===== src/rtl/lsu_pkg.sv =====
// Shared definitions for the load/store unit: funct3 codes, FSM states, memory size.
package lsu_pkg;

  localparam int MEM_BYTES_DEF = 512;

  localparam logic [2:0] F3_B  = 3'b000;
  localparam logic [2:0] F3_H  = 3'b001;
  localparam logic [2:0] F3_W  = 3'b010;
  localparam logic [2:0] F3_BU = 3'b100;
  localparam logic [2:0] F3_HU = 3'b101;

  typedef enum logic [1:0] {IDLE, ACCESS, WRITE, RESP} state_t;

  function automatic logic f3_illegal(input logic we, input logic [2:0] f3);
    if (we) return !(f3 == F3_B || f3 == F3_H || f3 == F3_W);
    else    return (f3 == 3'b011 || f3 == 3'b110 || f3 == 3'b111);
  endfunction

endpackage


===== src/rtl/lsu_align.sv =====
// Byte-lane logic: load extract/extend and store read-modify-write merge.
module lsu_align
  import lsu_pkg::*;
(
  input  logic [2:0]  funct3,
  input  logic [1:0]  off,
  input  logic [31:0] word,
  input  logic [31:0] sdata,
  output logic [31:0] load_data,
  output logic [31:0] store_word
);

  logic [7:0]  byte_v;
  logic [15:0] half_v;

  always_comb begin
    byte_v = word[{off, 3'b000} +: 8];
    half_v = word[{off[1], 4'b0000} +: 16];
    case (funct3)
      F3_B:    load_data = {{24{byte_v[7]}}, byte_v};
      F3_BU:   load_data = {24'h0, byte_v};
      F3_H:    load_data = {{16{half_v[15]}}, half_v};
      F3_HU:   load_data = {16'h0, half_v};
      default: load_data = word;
    endcase

    store_word = word;
    case (funct3)
      F3_B:    store_word[{off, 3'b000} +: 8] = sdata[7:0];
      F3_H:    store_word[{off[1], 4'b0000} +: 16] = sdata[15:0];
      default: store_word = sdata;
    endcase
  end

endmodule


===== src/rtl/lsu.sv =====
// Load/store unit driving a word-wide data memory; sub-word stores use read-modify-write.
// LSU_MISALIGN_TRAP_EN: misaligned accesses fault; otherwise low address bits are forced aligned.
module lsu
  import lsu_pkg::*;
#(
  parameter int MEM_BYTES = MEM_BYTES_DEF,
  parameter int ADDR_W    = 32
) (
  input  logic              clk,
  input  logic              rst,
  input  logic              req_valid,
  output logic              req_ready,
  input  logic              req_we,
  input  logic [2:0]        req_funct3,
  input  logic [ADDR_W-1:0] req_addr,
  input  logic [31:0]       req_wdata,
  output logic              resp_valid,
  output logic [31:0]       resp_rdata,
  output logic              resp_err,
  output logic [ADDR_W-1:0] mem_raddr,
  output logic              mem_re,
  input  logic [31:0]       mem_rdata,
  output logic [ADDR_W-1:0] mem_waddr,
  output logic              mem_we,
  output logic [31:0]       mem_wdata
);

  state_t            state, state_nxt;
  logic              we_q;
  logic [2:0]        f3_q;
  logic [ADDR_W-1:0] addr_q;
  logic [31:0]       wdata_q, merged_q;
  logic [1:0]        off;
  logic              mis_fault, fault;
  logic [31:0]       load_data, store_word;

  always_comb begin
`ifdef LSU_MISALIGN_TRAP_EN
    off = addr_q[1:0];
    case (f3_q[1:0])
      2'b01:   mis_fault = addr_q[0];
      2'b10:   mis_fault = |addr_q[1:0];
      default: mis_fault = 1'b0;
    endcase
`else
    // Misaligned requests are silently rounded down to natural alignment.
    mis_fault = 1'b0;
    case (f3_q[1:0])
      2'b01:   off = {addr_q[1], 1'b0};
      2'b10:   off = 2'b00;
      default: off = addr_q[1:0];
    endcase
`endif
    fault = mis_fault || (addr_q >= ADDR_W'(MEM_BYTES)) || f3_illegal(we_q, f3_q);
  end

  lsu_align u_align (
    .funct3     (f3_q),
    .off        (off),
    .word       (mem_rdata),
    .sdata      (wdata_q),
    .load_data  (load_data),
    .store_word (store_word)
  );

  assign req_ready  = (state == IDLE);
  assign resp_valid = (state == RESP);
  assign mem_raddr  = {addr_q[ADDR_W-1:2], 2'b00};
  assign mem_waddr  = {addr_q[ADDR_W-1:2], 2'b00};

  always_ff @(posedge clk or posedge rst) begin
    if (rst) state <= IDLE;
    else     state <= state_nxt;
  end

  always_comb begin
    state_nxt = state;
    mem_re    = 1'b0;
    mem_we    = 1'b0;
    mem_wdata = 32'h0;
    case (state)
      IDLE: if (req_valid) state_nxt = ACCESS;
      ACCESS: begin
        state_nxt = RESP;
        if (!fault) begin
          if (!we_q) begin
            mem_re = 1'b1;
          end else if (f3_q == F3_W) begin
            mem_we    = 1'b1;
            mem_wdata = wdata_q;
          end else begin
            mem_re    = 1'b1;
            state_nxt = WRITE;
          end
        end
      end
      WRITE: begin
        mem_we    = 1'b1;
        mem_wdata = merged_q;
        state_nxt = RESP;
      end
      default: state_nxt = IDLE;
    endcase
  end

  always_ff @(posedge clk or posedge rst) begin
    if (rst) begin
      we_q       <= 1'b0;
      f3_q       <= 3'b000;
      addr_q     <= '0;
      wdata_q    <= 32'h0;
      merged_q   <= 32'h0;
      resp_rdata <= 32'h0;
      resp_err   <= 1'b0;
    end else begin
      if (state == IDLE && req_valid) begin
        we_q    <= req_we;
        f3_q    <= req_funct3;
        addr_q  <= req_addr;
        wdata_q <= req_wdata;
      end
      if (state == ACCESS) begin
        resp_err   <= fault;
        resp_rdata <= (fault || we_q) ? 32'h0 : load_data;
        merged_q   <= store_word;
      end
    end
  end

endmodule


===== config.mk =====
export PLATFORM = asap7
export DESIGN_NAME = lsu
export DESIGN_NICKNAME = d
export VERILOG_FILES = /design/src/rtl/lsu_pkg.sv /design/src/rtl/lsu_align.sv /design/src/rtl/lsu.sv
export SDC_FILE = /design/constraint.sdc
export NUM_CORES = 1
export LEC_CHECK = 0
export BUFFER_PORTS_ARGS = -buffer_cell BUFx2_ASAP7_75t_R
export CAP_MARGIN = 20
export CORE_MARGIN = 1
export CORE_UTILIZATION = 50
export CORNER = WC
export DETAILED_ROUTE_END_ITERATION = 16
export PLACE_DENSITY = 0.83
export SYNTH_ARGS = -nofsm -noshare
export SYNTH_HDL_FRONTEND = slang
export SYNTH_SLANG_ARGS = --single-unit

===== constraint.sdc =====
# times in ps, capacitances in fF
create_clock -name clk -period 810 [get_ports clk]
set_input_delay 162 -clock clk [delete_from_list [all_inputs] [get_ports clk]]
set_output_delay 162 -clock clk [all_outputs]
set_load 3 [all_outputs]

==> results of run 1 <==
[state kept, by name, summed over array words and instances (netlist names)]
name,cells
addr_q,32
f3_q,3
merged_q,32
resp_err,1
resp_rdata,32
state,2
wdata_q,32
we_q,1
[stage by stage]
stage               instances  hold WS [ps]  util, %
global placement         1279          82.0     57.3
global route             1311          61.7     59.4
floorplan                1080          79.4        -
CTS                      1311          67.4     59.3
detailed placement       1279          82.9     57.3
finish                   1311          69.6     59.4
[synth_stat cells, types with 2 or more instances]
cell type | number | area (µm²)
BUFx2 | 150 | 10.9
INVx1 | 142 | 6.21
DFFASRHQNx1 | 135 | 51.2
AO21x1 | 107 | 9.36
OA21x2 | 101 | 10.3
NAND2x1 | 71 | 6.21
AOI22x1 | 41 | 5.98
AO32x1 | 29 | 3.38
OR3x1 | 25 | 2.19
OR4x1 | 23 | 2.35
OA211x2 | 21 | 2.45
AND2x2 | 14 | 1.22
AOI21x1 | 13 | 1.52
AO22x1 | 10 | 1.31
AO221x1 | 9 | 1.31
OA222x2 | 8 | 1.40
AND4x1 | 7 | 0.714
BUFx3 | 6 | 0.525
NOR2x1 | 6 | 0.525
AND3x1 | 3 | 0.262
BUFx6f | 3 | 0.437
AOI221x1 | 2 | 0.408
BUFx12f | 2 | 0.525
BUFx4f | 2 | 0.233
OR2x2 | 2 | 0.175
[cell families after synthesis]
logic type                count (synthesis)  synth area share, %
DFF                                     135                 41.7
and+or+nand+nor                         155                 11.7
other                                     2               0.0713
buffers and inverters                   305                 15.4
AOI/OAI and AO/OA                       345                 31.0
xor gates and xnor gates                  1                0.131
[cell type report]
type / count / area, µm²
clock buffer: 19 / 3.65
clock inverter: 13 / 1.20
fill: 1269 / 97.6
inverter: 142 / 6.28
multi-input combinational: 501 / 52.6
sequential: 135 / 51.2
tap: 114 / 3.32
tie: 139 / 6.08
timing repair buffer: 248 / 18.3
[worst max-delay path by stage]
stage	cells past startpoint	slack [ps]	to
after floorplan	1	5	addr_q[0]
after global placement	6	161	mem_wdata[12]
after detailed placement	5	147	mem_wdata[15]
after CTS	5	14	mem_wdata[15]
after global routing	5	20	mem_wdata[15]
final	5	42	mem_wdata[15]
[timing repair]
action                                  in CTS  in global routing
hold buffers                                 0                  0
resized for setup                            0                  1
endpoints found under the setup margin       0                 19
[power groups by stage]
stage	combinational (mW)	clock (mW)	sequential (mW)
finish	0.530	0.147	0.278
global route	0.552	0.153	0.281
CTS	0.527	0.148	0.277
detailed placement	0.526	0	0.280
global placement	0.522	0	0.279
floorplan	0.485	0	0.267
[routing by layer]
layer  vias to the layer above  GRT usage (%)  wire length, µm
M7                           -              0                0
M6                           0              0                0
M5                           0           4.18              158
M4                         145           6.16              583
M3                        1015           21.6             1390
M2                        5172           28.3             1010
M1                        3493              -                -
==> metrics.md, run 1 <==
| Metric | Value |
|---|---|
| Comb power frac | `between 50% and 60%` |
| Placement Setup Slack | `147 ps` |
| Largest net degree at the start of global routing | `between 80 and 90` |
| Area after DPL | `about 140 µm²` |
| Final Max Slew Viols | `0` |
| Maximum clock insertion buffer count | `2` |
| Final Cycle Share | `94.9%` |
| TNS Setup | `0 ps` |
| Actual slew at the worst max-slew pin | `276 ps` |
| Core area | `240 µm²` |
| RSZ-0062 raised after global routing | `no` |
| Post-Syn Instances | `943` |
| Tmin final | `768 ps` |
| Final Skew | `8.36 ps` |
| # port buffers | `roughly 230` |
| Net Sw Frac | `between 40% and 50%` |
| Main synth FF type | `DFFASRHQNx1` |
| Synth warn | `1` |
| Critical path class | `flip-flop to primary output` |
| Fmax | `approximately 1.3 GHz` |
| Worst-path clk slew | `24 ps` |
| Commonest non-fill, non-tap cell in the layout | `BUFx2` |
| Status | `complete, no violations` |
| Reg-to-reg endpoint | `merged_q[6]` |
| Number of synthesized register bits | `135` |
| Post-CTS setup buffer count | `0` |
| Initial Util | `51.1%` |
| Vias in the first global route | `8868` |
| Setup Viol. Count Final | `0` |
| Hold endpoint | `wdata_q[15]` |
| Max-slew headroom | `13.8%` |
| Mapped Avg Cell Area | `0.130 µm²` |
| Reg2reg start | `f3_q[0]` |
| CP Launch Type | `flip-flop` |
| Worst path bufs/invs | `1` |
| Global router's overall resource usage | `12.1%` |
| WL final | `3140 µm` |
| Final Cell Area | `143 µm²` |
| CP Cell Sequence | `NAND2x1 > OR4x1 > NOR2x2 > AO32x1 > BUFx2` |
| Die Y-Extent | `roughly 18 µm` |
| TritonCTS Buffers | `17` |
| CTS tree | `done` |
| R2R Setup Slk | `209 ps` |
| Overall power | `between 0.9 and 1 mW` |
| Clock root buffer master | `BUFx4` |
| Leakage | `1410 nW` |
| Ant diodes | `0` |
| Worst path required time | `648 ps` |
| Clk Latency, worst-skew pair | `125 ps` |
| Register area share after synthesis | `41.7%` |
| H-tree Lvls | `4` |
| Die width | `roughly 18 µm` |
| Clock Sinks | `135` |
| Flop pwr share | `29.1%` |
| Async set-reset flop share out of synthesis | `100%` |
| Aggregate global routing overflow | `0` |
| Avg WL per Cell | `2.40 µm` |
| DR pass1 iterations | `4` |
| Worst setup EP type | `primary output` |
| DR vias | `between 9000 and 10000` |
| CP max stage delay | `around 130 ps` |
| FF-to-FF path depth | `7` |
| Sw Pwr | `about 0.41 mW` |
| Cell area after synthesis | `123 µm²` |
| Row count | `57` |
| First-pass GRT wire length | `4710 µm` |
| Gpl congestion | `0.621` |
| Ports | `236` |
| Max-cap viol count | `0` |
| VDD IR max | `2620 µV` |
| Crit-path leading delay family | `simple AND/OR/NAND/NOR gates` |
| Initial drt markers | `about 290` |
| Hold Path Stages | `2` |
| Post-route setup slack | `41.6 ps` |
| Layout area overhead | `16.2%` |
| Layout cell share with drive strength beyond 1 | `36.4%` |
| Unique masters post-synth | `36` |
| Final ANT Viol Nets | `0` |
| Count of nets after finishing | `1287` |
| CP Data Arrival Time | `606 ps` |
| Worst hold start | `req_wdata[15]` |
| Count of final hold-check violations | `0` |
| Critical path's slowest cell | `DFFASRHQNx1` |
| Worst hold-check path type | `primary input to flip-flop` |
| Hpwl dp | `2370 µm` |
| Crit-path max FO | `20` |
| Vias/cell | `approximately 7.5` |
| Die area | `312 µm²` |
| Power per Cell Area | `between 6000 and 7000 nW/µm²` |
| Crit path from | `f3_q[2]` |
| Cell internal pwr | `~0.54 mW` |
| Clock share of power | `between 15 and 20%` |
| DRC | `0` |
| Most frequent cells in the layout | `BUFx2, INVx1, DFFASRHQNx1, TIEHIx1, AO21x1` |
Note: power is estimated with default switching activity, not from simulation.
==> run 2: changes to the inputs <==
--- a/config.mk
+++ b/config.mk
@@ -7,11 +7,11 @@
 export LEC_CHECK = 0
 export BUFFER_PORTS_ARGS = -buffer_cell BUFx2_ASAP7_75t_R
 export CAP_MARGIN = 20
-export CORE_MARGIN = 1
+export CORE_MARGIN = 2
 export CORE_UTILIZATION = 50
 export CORNER = WC
 export DETAILED_ROUTE_END_ITERATION = 16
-export PLACE_DENSITY = 0.83
+export PLACE_DENSITY = 0.8
 export SYNTH_ARGS = -nofsm -noshare
 export SYNTH_HDL_FRONTEND = slang
 export SYNTH_SLANG_ARGS = --single-unit
==> constraint.sdc (replaced) <==
# times in ps, capacitances in fF
create_clock -name clk -period 780 [get_ports clk]
set_input_delay 156 -clock clk [delete_from_list [all_inputs] [get_ports clk]]
set_output_delay 156 -clock clk [all_outputs]
set_load 3 [all_outputs]
==> metrics.md, run 2 (synthesized netlist as in run 1, its figures left out) <==
| Metric | Value |
|---|---|
| TNS Setup | `0 ps (unchanged)` |
| Critical path class | `flip-flop to primary output (unchanged)` |
| Worst-path clk slew | `25 ps (was 24 ps)` |
| Initial Util | `51.1% (unchanged)` |
| Global routing usage on M2 | `23.2% (was 28.3%)` |
| Ports | `236 (unchanged)` |
| Core area | `240 µm² (unchanged)` |
| Clock Sinks | `135 (unchanged)` |
| Count of final hold-check violations | `0 (unchanged)` |
| Worst setup EP type | `primary output (unchanged)` |
| Largest net degree at the start of global routing | `74 (was 84)` |
| Global router's overall resource usage | `10.4% (was 12.1%)` |
| Final Cycle Share | `97.9%` |
| Die area | `387 µm² (was 312 µm²)` |
| Post-CTS setup buffer count | `0 (unchanged)` |
| Maximum clock insertion buffer count | `2 (unchanged)` |
| Fmax | `1.31 GHz` |
| Status | `complete, no violations (unchanged)` |
| Grt M3 use | `18.7% (was 21.6%)` |
| Die width | `19.7 µm (was 17.7 µm)` |
| Vias in the first global route | `8674 (was 8868)` |
| Reg2reg start | `f3_q[0] (unchanged)` |
| Layout cell share with drive strength beyond 1 | `36.7% (was 36.4%)` |
| Avg WL per Cell | `2.63 µm (was 2.40 µm)` |
| FF-to-FF path depth | `7 (unchanged)` |
| First-pass GRT wire length | `5070 µm (was 4710 µm)` |
| TritonCTS Buffers | `17 (unchanged)` |
| Power per Cell Area | `6990 nW/µm² (was 6700 nW/µm²)` |
| CP Data Arrival Time | `607 ps (was 606 ps)` |
| Final ANT Viol Nets | `0 (unchanged)` |
| RSZ-0062 raised after global routing | `no (unchanged)` |
| Final Skew | `9.25 ps (was 8.36 ps)` |
| Crit path from | `f3_q[2] (unchanged)` |
| # port buffers | `231 (unchanged)` |
| Worst hold start | `req_addr[26] (was req_wdata[15])` |
| DR vias | `10000 (was 9825)` |
| GRT busiest layer | `M2 (unchanged)` |
| Layout area overhead | `16.5% (was 16.2%)` |
| Hpwl dp | `2630 µm (was 2370 µm)` |
| DR pass1 iterations | `4 (unchanged)` |
| Max-slew headroom | `23.6% (was 13.8%)` |
| Crit-path max FO | `19 (was 20)` |
| Worst hold-check path type | `primary input to flip-flop (unchanged)` |
| Overall power | `0.999 mW (was 0.956 mW)` |
| WL final | `3450 µm (was 3140 µm)` |
| Count of nets after finishing | `1290 (was 1287)` |
| M4 Track Usage GR | `5.70% (was 6.16%)` |
| Clk Latency, worst-skew pair | `126 ps (was 125 ps)` |
| CP Launch Type | `flip-flop (unchanged)` |
| Most frequent cells in the layout | `BUFx2, INVx1, DFFASRHQNx1, TIEHIx1, AO21x1 (unchanged)` |
| Final Max Slew Viols | `0 (unchanged)` |
| VDD IR max | `2350 µV (was 2620 µV)` |
| Row count | `57 (unchanged)` |
| Clock root buffer master | `BUFx4 (unchanged)` |
| Post-route setup slack | `16.6 ps (was 41.6 ps)` |
| Commonest non-fill, non-tap cell in the layout | `BUFx2 (unchanged)` |
| Die Y-Extent | `19.7 µm (was 17.7 µm)` |
| Worst path required time | `624 ps (was 648 ps)` |
| H-tree Lvls | `4 (unchanged)` |
| Hold buffer count at CTS | `0 (unchanged)` |
| Initial drt markers | `448 (was 287)` |
| Tmin final | `763 ps` |
| Hold Path Stages | `2 (unchanged)` |
| CTS tree | `done (unchanged)` |
| Vias/cell | `7.61 (was 7.49)` |
| Placement Setup Slack | `111 ps (was 147 ps)` |
| DRC | `0 (unchanged)` |
| Actual slew at the worst max-slew pin | `245 ps (was 276 ps)` |
| Gpl congestion | `0.626 (was 0.621)` |
| Aggregate global routing overflow | `0 (unchanged)` |
| Ant diodes | `0 (unchanged)` |
| Leakage | `1420 nW (was 1410 nW)` |
| Max-cap viol count | `0 (unchanged)` |
| Setup Viol. Count Final | `0 (unchanged)` |
-- run 2: critical path, cell delays in order (launching register included) --
cell	delay [ps]
DFFASRHQNx1	133
OR2x2	51
AND4x1	36
NAND3x2	78
NOR2x2	71
AO32x1	66
BUFx2	40
-- run 2: final cells by class --
class / instances / area (µm²)
tap: 114 / 3.32
clock buffer: 19 / 3.65
fill: 1307 / 97.3
timing repair buffer: 250 / 18.4
clock inverter: 13 / 1.20
multi-input combinational: 502 / 52.8
inverter: 142 / 6.30
tie: 139 / 6.08
sequential: 135 / 51.2
-- run 2: layer usage --
layer	part of all wire (%)	wire, µm
M2	32	1110
M3	44	1520
M5	5.4	187
M4	18	637
M7	0	0
M6	0	0
-- run 2: path summary, 6_finish.rpt --
kind	endpoint	slack (ps)
min reg2reg	merged_q[7]	83
min	addr_q[26]	62
min in group asynchronous	addr_q[30]	83
max in group asynchronous	resp_rdata[22]	505
max	mem_wdata[17]	17
max reg2reg	merged_q[12]	176
-- run 2: what timing repair did --
item	in CTS	in global routing
setup endpoints to repair	20	20
gates cloned	0	1
gates resized for setup	1	2
pin swaps	0	1
-- run 2: stage by stage --
| stage | cells | hold slack [ps] | util, % | area [µm²] |
|---|---|---|---|---|
| floorplan | 1080 | 79.4 | - | 129 |
| global placement | 1281 | 82.8 | 57.4 | 138 |
| detailed placement | 1281 | 83.0 | 57.4 | 138 |
| CTS | 1313 | 60.1 | 59.4 | 143 |
| global route | 1314 | 53.0 | 59.5 | 143 |
| finish | 1314 | 62.4 | 59.5 | 143 |
-- run 2: where the power goes --
group | total, mW | switching [mW] | internal (mW)
logic | 0.551 | 0.310 | 0.240
clock network | 0.153 | 0.0703 | 0.0829
registers | 0.294 | 0.0524 | 0.241
==> run 3: changes to the inputs <==
--- a/config.mk
+++ b/config.mk
@@ -12,6 +12,9 @@
 export CORNER = WC
 export DETAILED_ROUTE_END_ITERATION = 16
 export PLACE_DENSITY = 0.8
+export SETUP_SLACK_MARGIN = 30.0
 export SYNTH_ARGS = -nofsm -noshare
 export SYNTH_HDL_FRONTEND = slang
+export SYNTH_HIERARCHICAL = 1
+export SYNTH_MINIMUM_KEEP_SIZE = 0
 export SYNTH_SLANG_ARGS = --single-unit
==> metrics.md, run 3 <==
| Metric | Value |
|---|---|
| Critical path class | `flip-flop to primary output (unchanged)` |
| Die width | `19.6 µm (was 19.7 µm)` |
| Cell area after synthesis | `122 µm² (was 123 µm²)` |
| Count of final hold-check violations | `0 (unchanged)` |
| Most frequent cells in the layout | `BUFx2, DFFASRHQNx1, TIEHIx1 (was BUFx2, INVx1, DFFASRHQNx1, TIEHIx1, AO21x1)` |
| Post-synth top area share | `42.0% (was 41.7%)` |
| Async set-reset flop share out of synthesis | `100% (unchanged)` |
| Final ANT Viol Nets | `0 (unchanged)` |
| Number of synthesized register bits | `135 (unchanged)` |
| Initial Util | `51.0% (was 51.1%)` |
| Core area | `239 µm² (was 240 µm²)` |
| Ports | `236 (unchanged)` |
| Register area share after synthesis | `42.0% (was 41.7%)` |
| Aggregate global routing overflow | `0 (unchanged)` |
| Row count | `57 (unchanged)` |
| Hpwl dp | `2530 µm (was 2630 µm)` |
| CP max stage delay | `127 ps (was 133 ps)` |
| Top cell types by occurrence after synthesis | `BUFx2, INVx1, DFFASRHQNx1 (unchanged)` |
| Worst hold-check path type | `primary input to flip-flop (unchanged)` |
| Gpl congestion | `0.597 (was 0.626)` |
| Status | `complete, no violations (unchanged)` |
| Power per Cell Area | `7400 nW/µm² (was 6990 nW/µm²)` |
| RSZ-0062 raised after global routing | `yes (was no)` |
| Main synth FF type | `DFFASRHQNx1 (unchanged)` |
| Avg WL per Cell | `2.58 µm (was 2.63 µm)` |
| Setup Viol. Count Final | `0 (unchanged)` |
| FF-to-FF path depth | `8 (was 7)` |
| CP Launch Type | `flip-flop (unchanged)` |
| Global router's overall resource usage | `10.2% (was 10.4%)` |
| Clock share of power | `15.7% (was 15.4%)` |
| # port buffers | `231 (unchanged)` |
| Dominant cells by area after synthesis | `DFFASRHQNx1, BUFx2, OA21x2 (unchanged)` |
| Tmin final | `731 ps (was 763 ps)` |
| Synth warn | `33 (was 1)` |
| Final Cycle Share | `93.7% (was 97.9%)` |
| Maximum clock insertion buffer count | `2 (unchanged)` |
| Flop pwr share | `25.4% (was 29.4%)` |
| Placed Cells | `1268 (was 1281)` |
| Clock Sinks | `135 (unchanged)` |
| Net Sw Frac | `40.4% (was 43.4%)` |
| Vias in the first global route | `8807 (was 8674)` |
| WL final | `3350 µm (was 3450 µm)` |
| Overall power | `1.05 mW (was 0.999 mW)` |
| Crit path from | `state[0] (was f3_q[2])` |
| DR vias | `10100 (was 10000)` |
| Die Y-Extent | `19.6 µm (was 19.7 µm)` |
| Worst path required time | `624 ps (about the same)` |
| Comb power frac | `58.9% (was 55.2%)` |
| Fin cells | `1302 (was 1314)` |
| H-tree Lvls | `4 (unchanged)` |
| CP Cell Sequence | `INVx2 > BUFx2 > AND5x1 > AO32x1 > BUFx2 (was OR2x2 > AND4x1 > NAND3x2 > NOR2x2 > AO32x1 > BUFx2)` |
| Layout area overhead | `16.3% (was 16.5%)` |
| Setup crit end | `mem_wdata[0] (was mem_wdata[17])` |
| Unique masters post-synth | `32 (was 36)` |
| Worst-path clk slew | `24 ps (was 25 ps)` |
| Cell internal pwr | `0.623 mW (was 0.564 mW)` |
| Fmax | `1.37 GHz (was 1.31 GHz)` |
| Sw Pwr | `0.424 mW (was 0.433 mW)` |
| Initial drt markers | `383 (was 448)` |
| Final core area utilization | `59.2% (was 59.5%)` |
| VDD IR max | `2820 µV (was 2350 µV)` |
| Hold buffer count at CTS | `0 (unchanged)` |
| CP Data Arrival Time | `575 ps (was 607 ps)` |
| Commonest non-fill, non-tap cell in the layout | `BUFx2 (unchanged)` |
| Most frequent cell after synthesis | `BUFx2 (unchanged)` |
| Final Skew | `8.07 ps (was 9.25 ps)` |
| Final Max Slew Viols | `0 (unchanged)` |
| DRC | `0 (unchanged)` |
| Cell accounting for the most synthesized area | `DFFASRHQNx1 (unchanged)` |
| Leakage | `1380 nW (was 1420 nW)` |
| Most common cell on crit path | `BUFx2` |
| WHS | `64.5 ps (was 62.4 ps)` |
| R2R Setup Slk | `96 ps (was 176 ps)` |
| Ant diodes | `0 (unchanged)` |
| Largest net degree at the start of global routing | `74 (unchanged)` |
| Post-Syn Instances | `942 (was 943)` |
| Worst setup EP type | `primary output (unchanged)` |
| Max-slew headroom | `21.8% (was 23.6%)` |
| Mapped Avg Cell Area | `0.129 µm² (was 0.130 µm²)` |
| Reg2reg start | `f3_q[1] (was f3_q[0])` |
| TNS Setup | `0 ps (unchanged)` |
| Count of nets after finishing | `1278 (was 1290)` |
| CTS tree | `done (unchanged)` |
| Actual slew at the worst max-slew pin | `250 ps (was 245 ps)` |
| Clk Latency, worst-skew pair | `124 ps (was 126 ps)` |
| DR pass1 iterations | `5 (was 4)` |
| First-pass GRT wire length | `5010 µm (was 5070 µm)` |
| TritonCTS Buffers | `17 (unchanged)` |
| Vias/cell | `7.72 (was 7.61)` |
| Reg-to-reg endpoint | `resp_rdata[26] (was merged_q[12])` |
| Post-CTS setup buffer count | `0 (unchanged)` |
| Die area | `385 µm² (was 387 µm²)` |
| Critical path's slowest cell | `AND5x1 (was DFFASRHQNx1)` |
| Layout cell share with drive strength beyond 1 | `37.0% (was 36.7%)` |
| Clock root buffer master | `BUFx4 (unchanged)` |
| CTS resizes | `0 (was 1)` |
| Crit-path max FO | `34 (was 19)` |
| Max-cap viol count | `0 (unchanged)` |
-- run 3: changes by cell type after synthesis, moves of 9 or more --
cell	change
OR4x1	-23
NAND2x1	-61
AO221x1	+16
AO222x2	+13
OA211x2	-19
BUFx3	+15
AO22x1	+22
AOI21x1	-9
AOI22x1	-41
AO21x2	+10
AND3x1	+68
AO32x1	+12
-- run 3: power groups by stage --
stage / clock network (mW) / registers [mW] / logic [mW]
finish: 0.165 / 0.267 / 0.617
global route: 0.170 / 0.269 / 0.644
CTS: 0.165 / 0.267 / 0.611
detailed placement: 0 / 0.270 / 0.610
global placement: 0 / 0.269 / 0.604
floorplan: 0 / 0.267 / 0.563
-- run 3: worst min path at each step --
stage                     end        start  cells after the start  slack [ps]
floorplan            resp_err     resp_err                      2         100
global placement     resp_err     resp_err                      2         103
detailed placement   resp_err     resp_err                      2         103
CTS                 addr_q[4]  req_addr[4]                      2          61
global route        addr_q[4]  req_addr[4]                      2          57
finish              addr_q[8]  req_addr[8]                      2          65
-- run 3: area by class of cell --
type	count	area [µm²]
Multi-Input combinational cell	497	51.5
Timing Repair Buffer	246	18.3
Tap cell	114	3.32
Sequential cell	135	51.2
Tie cell	139	6.08
Clock inverter	8	0.714
Fill cell	1307	97.5
Inverter	139	6.20
Clock buffer	24	4.58
-- run 3: through the flow --
step | cell area [µm²] | setup slack (ps)
floorplan | 128 | 234
global placement | 136 | 131
detailed placement | 136 | 117
CTS | 142 | 41.7
global route | 142 | 28.7
finish | 142 | 49.2
-- run 3: layer usage --
| layer | global-route usage, % | wire length [µm] | vias to the layer above |
|---|---|---|---|
| M6 | 0 | 0 | 0 |
| M2 | 22.8 | 1120 | 5353 |
| M1 | - | - | 3540 |
| M3 | 18.5 | 1490 | 1003 |
| M4 | 6.15 | 603 | 155 |
| M5 | 2.85 | 145 | 0 |
| M7 | 0 | 0 | - |
-- run 3: worst max-delay path: cells and delay by family (launching register included) --
family	cells	cell delay, ps
flip-flops	1	101
buffers and inverters	3	164
AND/OR/NAND/NOR	1	127
AO/OA/AOI/OAI	1	56
-- run 3: cell families (layout without fill, tap and decap cells) --
family          after synthesis  count (layout)  synth area share (%)
compound gates              345             345                  30.8
buf+inv                     308             417                  15.8
flops                       135             135                  42.0
other cells                   2             139                0.0717
simple gates                152             152                  11.4
